**src/rtl/encoder32to5_stream_if.sv**
```systemverilog
// encoder32to5_stream_if: vector-in / index-out valid-ready stream bundle for the bitmap encoder
interface encoder32to5_stream_if #(
  parameter int WIDTH = 32
);
  localparam int IDX_W = $clog2(WIDTH);
  logic             in_valid;
  logic             in_ready;
  logic [WIDTH-1:0] in_vec;
  logic             out_valid;
  logic             out_ready;
  logic [IDX_W-1:0] out_idx;
  logic             out_last;
  logic             out_zero;
  modport slave (
    input  in_valid, in_vec, out_ready,
    output in_ready, out_valid, out_idx, out_last, out_zero
  );
  modport master (
    output in_valid, in_vec, out_ready,
    input  in_ready, out_valid, out_idx, out_last, out_zero
  );
endinterface

```
**src/rtl/encoder32to5_stream.sv**
```systemverilog
// encoder32to5_stream: streams the index of every set bit of a multi-hot vector, one beat per set bit
// Define ENC_MSB_FIRST_EN to scan from the top bit downward instead of LSB first.
module encoder32to5_stream #(
  parameter  int WIDTH = 32,
  localparam int IDX_W = $clog2(WIDTH)
) (
  input  logic                  clk,
  input  logic                  rst_n,
  encoder32to5_stream_if.slave  bus,
  output logic                  busy
);
  typedef enum logic {IDLE, EMIT} state_t;
  state_t           state, state_nxt;
  logic [WIDTH-1:0] pend, scan;
  logic [IDX_W-1:0] idx_q, enc;
  logic             last_q, zero_q, accept, fire, load, enc_one, vec_zero;
  // scan is either the fresh vector or pend with the current beat's bit removed
  always_comb begin
    accept   = bus.in_valid && state == IDLE;
    fire     = state == EMIT && bus.out_ready;
    load     = accept || fire;
    vec_zero = bus.in_vec == '0;
    scan     = accept ? bus.in_vec : pend & ~(WIDTH'(1) << idx_q);
    enc      = '0;
`ifdef ENC_MSB_FIRST_EN
    for (int i = 0; i < WIDTH; i++) if (scan[i]) enc = IDX_W'(i);
`else
    for (int i = WIDTH - 1; i >= 0; i--) if (scan[i]) enc = IDX_W'(i);
`endif
    enc_one   = scan != '0 && (scan & (scan - WIDTH'(1))) == '0;
    state_nxt = accept ? EMIT : (fire && last_q) ? IDLE : state;
  end
  always_ff @(posedge clk or negedge rst_n) begin
    if (!rst_n) begin
      state  <= IDLE;
      pend   <= '0;
      idx_q  <= '0;
      last_q <= 1'b0;
      zero_q <= 1'b0;
    end else begin
      state  <= state_nxt;
      pend   <= load ? scan : pend;
      idx_q  <= load ? enc : idx_q;
      last_q <= accept ? (vec_zero || enc_one) : fire ? enc_one : last_q;
      zero_q <= accept ? vec_zero : fire ? 1'b0 : zero_q;
    end
  end
  assign bus.in_ready  = state == IDLE;
  assign bus.out_valid = state == EMIT;
  assign bus.out_idx   = idx_q;
  assign bus.out_last  = last_q;
  assign bus.out_zero  = zero_q;
  assign busy          = state == EMIT;
endmodule
```
**src/flat_wrapper.sv**
```systemverilog
// flat-port wrapper written by rule: the top's interface ports become plain ports
module encoder32to5_stream_flat 
#(
  parameter  int WIDTH = 32,
  localparam int IDX_W = $clog2(WIDTH)
)
  (clk, rst_n, busy, bus_in_valid, bus_in_vec, bus_out_ready, bus_in_ready, bus_out_valid, bus_out_idx, bus_out_last, bus_out_zero);
  encoder32to5_stream_if #(.WIDTH(WIDTH)) bus_i ();
  input  logic clk;
  input  logic rst_n;
  output logic busy;
  input wire logic [$bits(bus_i.in_valid)-1:0] bus_in_valid;
  input wire logic [$bits(bus_i.in_vec)-1:0] bus_in_vec;
  input wire logic [$bits(bus_i.out_ready)-1:0] bus_out_ready;
  output wire logic [$bits(bus_i.in_ready)-1:0] bus_in_ready;
  output wire logic [$bits(bus_i.out_valid)-1:0] bus_out_valid;
  output wire logic [$bits(bus_i.out_idx)-1:0] bus_out_idx;
  output wire logic [$bits(bus_i.out_last)-1:0] bus_out_last;
  output wire logic [$bits(bus_i.out_zero)-1:0] bus_out_zero;
  assign bus_i.in_valid = bus_in_valid;
  assign bus_i.in_vec = bus_in_vec;
  assign bus_i.out_ready = bus_out_ready;
  assign bus_in_ready = bus_i.in_ready;
  assign bus_out_valid = bus_i.out_valid;
  assign bus_out_idx = bus_i.out_idx;
  assign bus_out_last = bus_i.out_last;
  assign bus_out_zero = bus_i.out_zero;
  encoder32to5_stream #(.WIDTH(WIDTH)) u_core (.clk(clk), .rst_n(rst_n), .bus(bus_i), .busy(busy));
endmodule
```
**config.mk**
```make
export PLATFORM = ihp-sg13g2
export DESIGN_NAME = encoder32to5_stream_flat
export DESIGN_NICKNAME = d
export VERILOG_FILES = /design/src/rtl/encoder32to5_stream_if.sv /design/src/rtl/encoder32to5_stream.sv /design/src/flat_wrapper.sv
export SDC_FILE = /design/constraint.sdc
export NUM_CORES = 1
export LEC_CHECK = 0
export BUFFER_PORTS_ARGS = -buffer_cell sg13g2_buf_2
export CORE_ASPECT_RATIO = 0.6
export CORE_MARGIN = 24
export CORE_UTILIZATION = 52
export CTS_CLUSTER_DIAMETER = 40
export CTS_CLUSTER_SIZE = 5
export DETAILED_ROUTE_END_ITERATION = 10
export PLACE_DENSITY = 0.73
export SYNTH_ARGS = -nofsm -noshare
export SYNTH_HDL_FRONTEND = slang
export SYNTH_SLANG_ARGS = --single-unit
```
**constraint.sdc**
```tcl
create_clock -name clk -period 2.4 [get_ports clk]
set_input_delay 0.48 -clock clk [delete_from_list [all_inputs] [get_ports clk]]
set_output_delay 0.48 -clock clk [all_outputs]
set_load 0.01 [all_outputs]
```
==> flow_summary_export.csv, run 1 <==
group,metric,value,unit
power,p_sw,0.000758,W
power,clkPwrFrac,19.6,%
drt,drc,0,
global_routing,globalRouteOverflowTotal,0,
sta,hold_viol_final,0,
sta,worst_pin_slew,464,ps
drt,via_count,3769,
hold_path,min_path_cells,2,
synthesis,synth.distinct_cells,33,
finish,design_area,0.00666,mm^2
floorplan,fp-row-count,21,
status,status,"complete, no violations",
synthesis,synth.most_common_cell,"nor2_1",
floorplan,ios,46,
synthesis,synth_largest_area_cell,"dfrbpq_1",
power,leakagePower,299,nW
placement,place_worst_setup_slack,108,ps
synthesis,ys_seq_area_share,32.6,%
power,sw_frac_of_total,31.7,%
power,p_int,0.00164,W
flow_run,maxCapViolations,0,
clock_network,numCtsBuffers,9,
setup_path,rr_worst_depth,11,
setup_path,crit_arrival,2280,ps
drt,wl_metal2,6420,um
synthesis,synth.top_cell.area_share,32.6,%
placement,dpl_cell_area,0.00645,mm^2
drt,vias_per_cell,7.07,
hold_path,hold_class,"reg2reg",
drt,post_drt_wl_per_cell,29.9,um
floorplan,fp.dieW,187,um
synthesis,synth_area_per_cell,13.2,um^2
setup_path,slowest_delay,300,ps
setup_path,cp.required,2450,ps
drt,drtAntennaViolNets,0,
clock_network,hold_buffers,0,
clock_network,cts_buffer_depth,2,
sta,maxSlewHeadroom,81.5,%
global_routing,grt_first_pass_wirelength,24500,um
finish,final_nets,571,
setup_path,path_max_fanout,7,
clock_network,ctsResizeCount,0,
clock_network,clock_sink_count,40,
drt,wirelength,15900,um
finish,diodes,0,
clock_network,path_clk_slew,30,ps
clock_network,cts_tree,"built",
setup_path,start_kind,"input port",
setup_path,crit_chain,"buf_2 > nand2b_1 > buf_1 > buf_1 > nand4_1 > a22oi_1 > nand2_1 > nor2_1 > nand4_1 > mux2_1 > nand3_1 > o21ai_1",
sta,setup-tns-final,0,ps
synthesis,synthTopCellsByArea,"dfrbpq_1 33%, a21oi_1 7.7%, nor2_1 6.4%",
clock_network,clock_latency,180,ps
floorplan,fp.dieH,131,um
power,p_comb_share,33.2,%
setup_path,worstSetupPathType,"in2reg",
global_routing,grt_pass1_vias,3788,
placement,place_congestion,0.589,
sta,finalCritPeriodShare,92.8,%
placement,io_buffers,45,
synthesis,yosysWarnings,1,
finish,synthToLayoutAreaGrowth,10.9,%
power,ir_drop,7880,uV
drt,metal4WireLength,874,um
finish,drive_gt1_share,12.6,%
power,power.density,359,mW/mm^2
sta,worst_hold_slack,298,ps
floorplan,core_area,0.0110,mm^2
synthesis,synth_fp_nets,491,
global_routing,grt_max_degree,9,
synthesis,ys_seq_elements,40,
floorplan,start_util,54.5,%
drt,drt_iter0_markers,320,
sta,max_freq,0.449,GHz
placement,dp_hpwl,13200,um
sta,clock_skew,2.12,ps
sta,finalMaxSlewViolations,0,
global_routing,antenna_found_initial,0,
sta,grt_setup_unrepaired,"false",
synthesis,syn_area,0.00601,mm^2
setup_path,cp-end-kind,"flop",
floorplan,taps,0,
sta,drv_fanout,0,
drt,metal3_length,8460,um
clock_network,cts_max_level,3,
power,seqPwrFrac,47.3,%
sta,finalWorstSetupSlack,173,ps
sta,fin_crit,2230,ps
drt,dr.pass1.iters,5,
synthesis,syn-instance-count,455,
synthesis,synthFlopType,"dfrbpq_1",
floorplan,die_area,0.0245,mm^2
sta,finalSetupViolations,0,
synthesis,yosys-top-cells-count,"53 x nor2_1, 51 x a21oi_1, 40 x dfrbpq_1",
global_routing,track_usage,8.77,%
clock_network,postCtsSetupBuffers,0,
setup_path,cp_slowest_cell,"a22oi_1",
clock_network,cts_root_buffer,"buf_8",
[metal layers]
layer / up-vias / global-route usage [%] / part of all wire (%)
Metal2: 1740 / 17.6 / 40
Metal4: 19 / 0.325 / 5.5
Metal1: 1817 / - / -
Metal3: 193 / 16.9 / 53
Metal5: - / 0.204 / 1.1
[layout by cell type, fill, tap and decap left out, types with 6 or more instances in the layout]
master    instances
nand2_1          34
buf_2            52
nand3_1          27
nand4_1          11
buf_8             9
and3_1            6
inv_1            19
a22oi_1          17
o21ai_1          35
a221oi_1         14
nand2b_1          8
nor2_1           53
nor3_1           13
and2_1           30
dfrbpq_1         40
a21o_1           20
mux2_1           12
a21oi_1          51
nor4_1            7
buf_1            53
[power groups by stage]
stage / clock (W) / combinational, W / sequential [W]
2_1_floorplan: 0 / 0.000555 / 0.00112
3_3_place_gp: 0 / 0.000755 / 0.00114
3_5_place_dp: 0 / 0.000760 / 0.00114
4_1_cts: 0.000468 / 0.000766 / 0.00113
5_1_grt: 0.000498 / 0.000859 / 0.00114
6_report: 0.000468 / 0.000794 / 0.00113
[logic make-up (layout without fill, tap and decap cells)]
| group | count (synthesis) | after routing | share of synthesized area (%) |
|---|---|---|---|
| buffers and inverters | 55 | 133 | 8.61 |
| muxes | 12 | 12 | 3.63 |
| AOI/OAI and AO/OA | 137 | 137 | 23.7 |
| and+or+nand+nor | 211 | 211 | 31.5 |
| DFF | 40 | 40 | 32.6 |
[cell type report]
cell class | instances | area (um^2)
sequential | 40 | 1960
timing repair buffer | 105 | 856
clock buffer | 9 | 212
fill | 642 | 4350
inverter | 19 | 103
multi-input combinational | 360 | 3530
[stage by stage]
step / total power [W] / utilization [%] / cells
2_1_floorplan: 0.00168 / - / 455
3_3_place_gp: 0.00189 / 58.6 / 524
3_5_place_dp: 0.00190 / 58.6 / 524
4_1_cts: 0.00236 / 60.5 / 533
5_1_grt: 0.00250 / 60.5 / 533
6_report: 0.00239 / 60.5 / 533
[worst paths after layout]
path	from	end	slack, ps
setup / recovery	bus_in_valid	u_core.bus.out_last	170
hold / removal	u_core.pend[3]	u_core.pend[3]	300
setup reg to reg	u_core.bus.out_idx[3]	u_core.bus.out_last	190
hold reg to reg	u_core.pend[3]	u_core.pend[3]	300
max in group asynchronous	rst_n	u_core.pend[15]	1290
min in group asynchronous	rst_n	u_core.pend[25]	550
[registers in the layout, summed over array words and instances (netlist names)]
signal and cells:
u_core.bus.out_idx 5, u_core.bus.out_zero 1, u_core.pend 32, u_core.bus.out_valid 1
u_core.bus.out_last 1
[critical path: cells and delay by family]
family                 cells  cell delay [ps]
muxes                      1              180
and+or+nand+nor            6              810
buffers and inverters      3              430
AOI/OAI and AO/OA          2              380
No activity file was read; power rests on OpenSTA's default activity.
==> inputs of run 2 (changes only) <==
CORE_UTILIZATION = 45   (was 52)
HOLD_SLACK_MARGIN = 0.1   (was default)
PLACE_DENSITY = default   (was 0.73)
==> flow_summary_export.csv, run 2 (synthesized netlist as in run 1, its figures left out) <==
group,metric,value,unit
status,status,"complete, no violations",
clock_network,numCtsBuffers,9,
clock_network,cts_root_buffer,"buf_8",
drt,metal3_length,9250,um
drt,post_drt_wl_per_cell,31.0,um
placement,io_buffers,45,
placement,dp_hpwl,13700,um
sta,finalSetupViolations,0,
global_routing,globalRouteOverflowTotal,0,
finish,fin_cells,535,
sta,fin_crit,2240,ps
global_routing,grt_first_pass_wirelength,25300,um
setup_path,critPathTopFamily,"simple AND/OR/NAND/NOR gates",
power,leakagePower,419,nW
clock_network,path_clk_slew,30,ps
finish,synthToLayoutAreaGrowth,11.3,%
clock_network,clock_latency,170,ps
drt,wl_metal2,6740,um
setup_path,crit_arrival,2290,ps
setup_path,slowest_delay,260,ps
sta,worst_pin_slew,291,ps
floorplan,die_area,0.0271,mm^2
drt,vias_per_cell,6.86,
finish,final_common_cell,"buf_1",
drt,drt_iter0_markers,271,
clock_network,postCtsSetupBuffers,0,
drt,wirelength,16600,um
setup_path,cp_slowest_cell,"nand4_1",
sta,finalMaxSlewViolations,0,
floorplan,fp-row-count,23,
global_routing,antenna_found_initial,0,
sta,clock_skew,3.23,ps
sta,grt_setup_unrepaired,"false",
finish,design_area,0.00669,mm^2
sta,maxSlewHeadroom,88.4,%
placement,dp.cells,526,
drt,drtAntennaViolNets,0,
finish,final_nets,573,
hold_path,min_path_cells,2,
clock_network,hold_buffers,0,
global_routing,grt_pass1_vias,3796,
setup_path,path_max_fanout,6,
finish,drive_gt1_share,12.1,%
setup_path,crit_chain,"buf_2 > nand2b_1 > buf_1 > buf_1 > and2_1 > a22oi_1 > nand4_1 > nor4_2 > buf_1 > nand4_1 > nand3_1 > nand3_1 > o21ai_1",
sta,drv_fanout,0,
floorplan,fp.dieH,137,um
floorplan,fp.dieW,197,um
finish,largest_reg_flops,32,
sta,finalCritPeriodShare,93.5,%
floorplan,taps,0,
drt,dr.pass1.iters,4,
placement,dpl_cell_area,0.00647,mm^2
floorplan,ios,46,
setup_path,rr_worst_depth,12,
finish,diodes,0,
setup_path,worstSetupPathType,"in2reg",
clock_network,cts_max_level,3,
power,ir_drop,8890,uV
global_routing,grt_max_degree,9,
setup_path,cp_num_cells,13,
floorplan,start_util,46.4,%
sta,max_freq,0.446,GHz
sta,setup-tns-final,0,ps
power,power.density,359,mW/mm^2
clock_network,cts_buffer_depth,2,
setup_path,cp_common_cell,"buf_1",
setup_path,cp.required,2450,ps
setup_path,critPathBufInv,4,
global_routing,track_usage,8.13,%
drt,via_count,3668,
drt,metal4WireLength,554,um
flow_run,maxCapViolations,0,
placement,place_congestion,0.553,
finish,layout_common_cells,"57 x buf_1, 53 x nor2_1, 51 x a21oi_1",
finish,fillers,784,
clock_network,ctsResizeCount,0,
sta,hold_viol_final,0,
floorplan,core_area,0.0129,mm^2
drt,drc,0,
hold_path,worstHoldStart,"u_core.pend[3]",
setup_path,start_kind,"input port",
clock_network,clock_sink_count,40,
hold_path,hold_class,"reg2reg",
clock_network,cts_tree,"built",
setup_path,reg2reg_from,"u_core.bus.out_idx[0]",
setup_path,cp-end-kind,"flop",
finish,top_register,"u_core.pend",
setup_path,crit_start,"bus_in_valid",
[run 2: final cells by class]
cell class | count | area [um^2] | share of cell area [%]
Multi-Input combinational cell | 360 | 3530 | 52.8
Sequential cell | 40 | 1960 | 29.3
Timing Repair Buffer | 107 | 882 | 13.2
Clock buffer | 9 | 212 | 3.18
Inverter | 19 | 103 | 1.55
[run 2: per-stage QoR]
step	power [W]	utilization [%]	worst slack, ps	hold WS [ps]
2_1_floorplan	0.00168	-	365	269
3_3_place_gp	0.00191	50.0	95.8	291
3_5_place_dp	0.00191	50.0	35.8	293
4_1_cts	0.00238	51.7	221	302
5_1_grt	0.00251	51.7	58.0	317
6_report	0.00240	51.7	157	302
[run 2: where the power goes]
part,switching [W],internal [W]
logic,0.000509,0.000294
clock network,0.000185,0.000275
registers,0.0000675,0.00107
total,0.000761,0.00164
[run 2: final timing paths]
check	end	slack [ps]
setup / recovery	u_core.bus.out_last	160
hold / removal	u_core.pend[3]	300
setup reg to reg	u_core.bus.out_last	240
hold reg to reg	u_core.pend[3]	300
max in group asynchronous	u_core.pend[1]	1230
min in group asynchronous	u_core.pend[28]	510
[run 2: metal layers]
layer / track usage [%] / share of wire [%]
Metal2: 15.9 / 41
Metal3: 16.4 / 56
Metal4: 0.0971 / 3.3
Metal5: 0 / 0.072
[run 2: tightest hold or removal path, delay by kind of cell, from the launching register on]
family                 cells  cell delay [ps]
DFF                        1              160
AOI/OAI and AO/OA          1               60
buffers and inverters      1               50
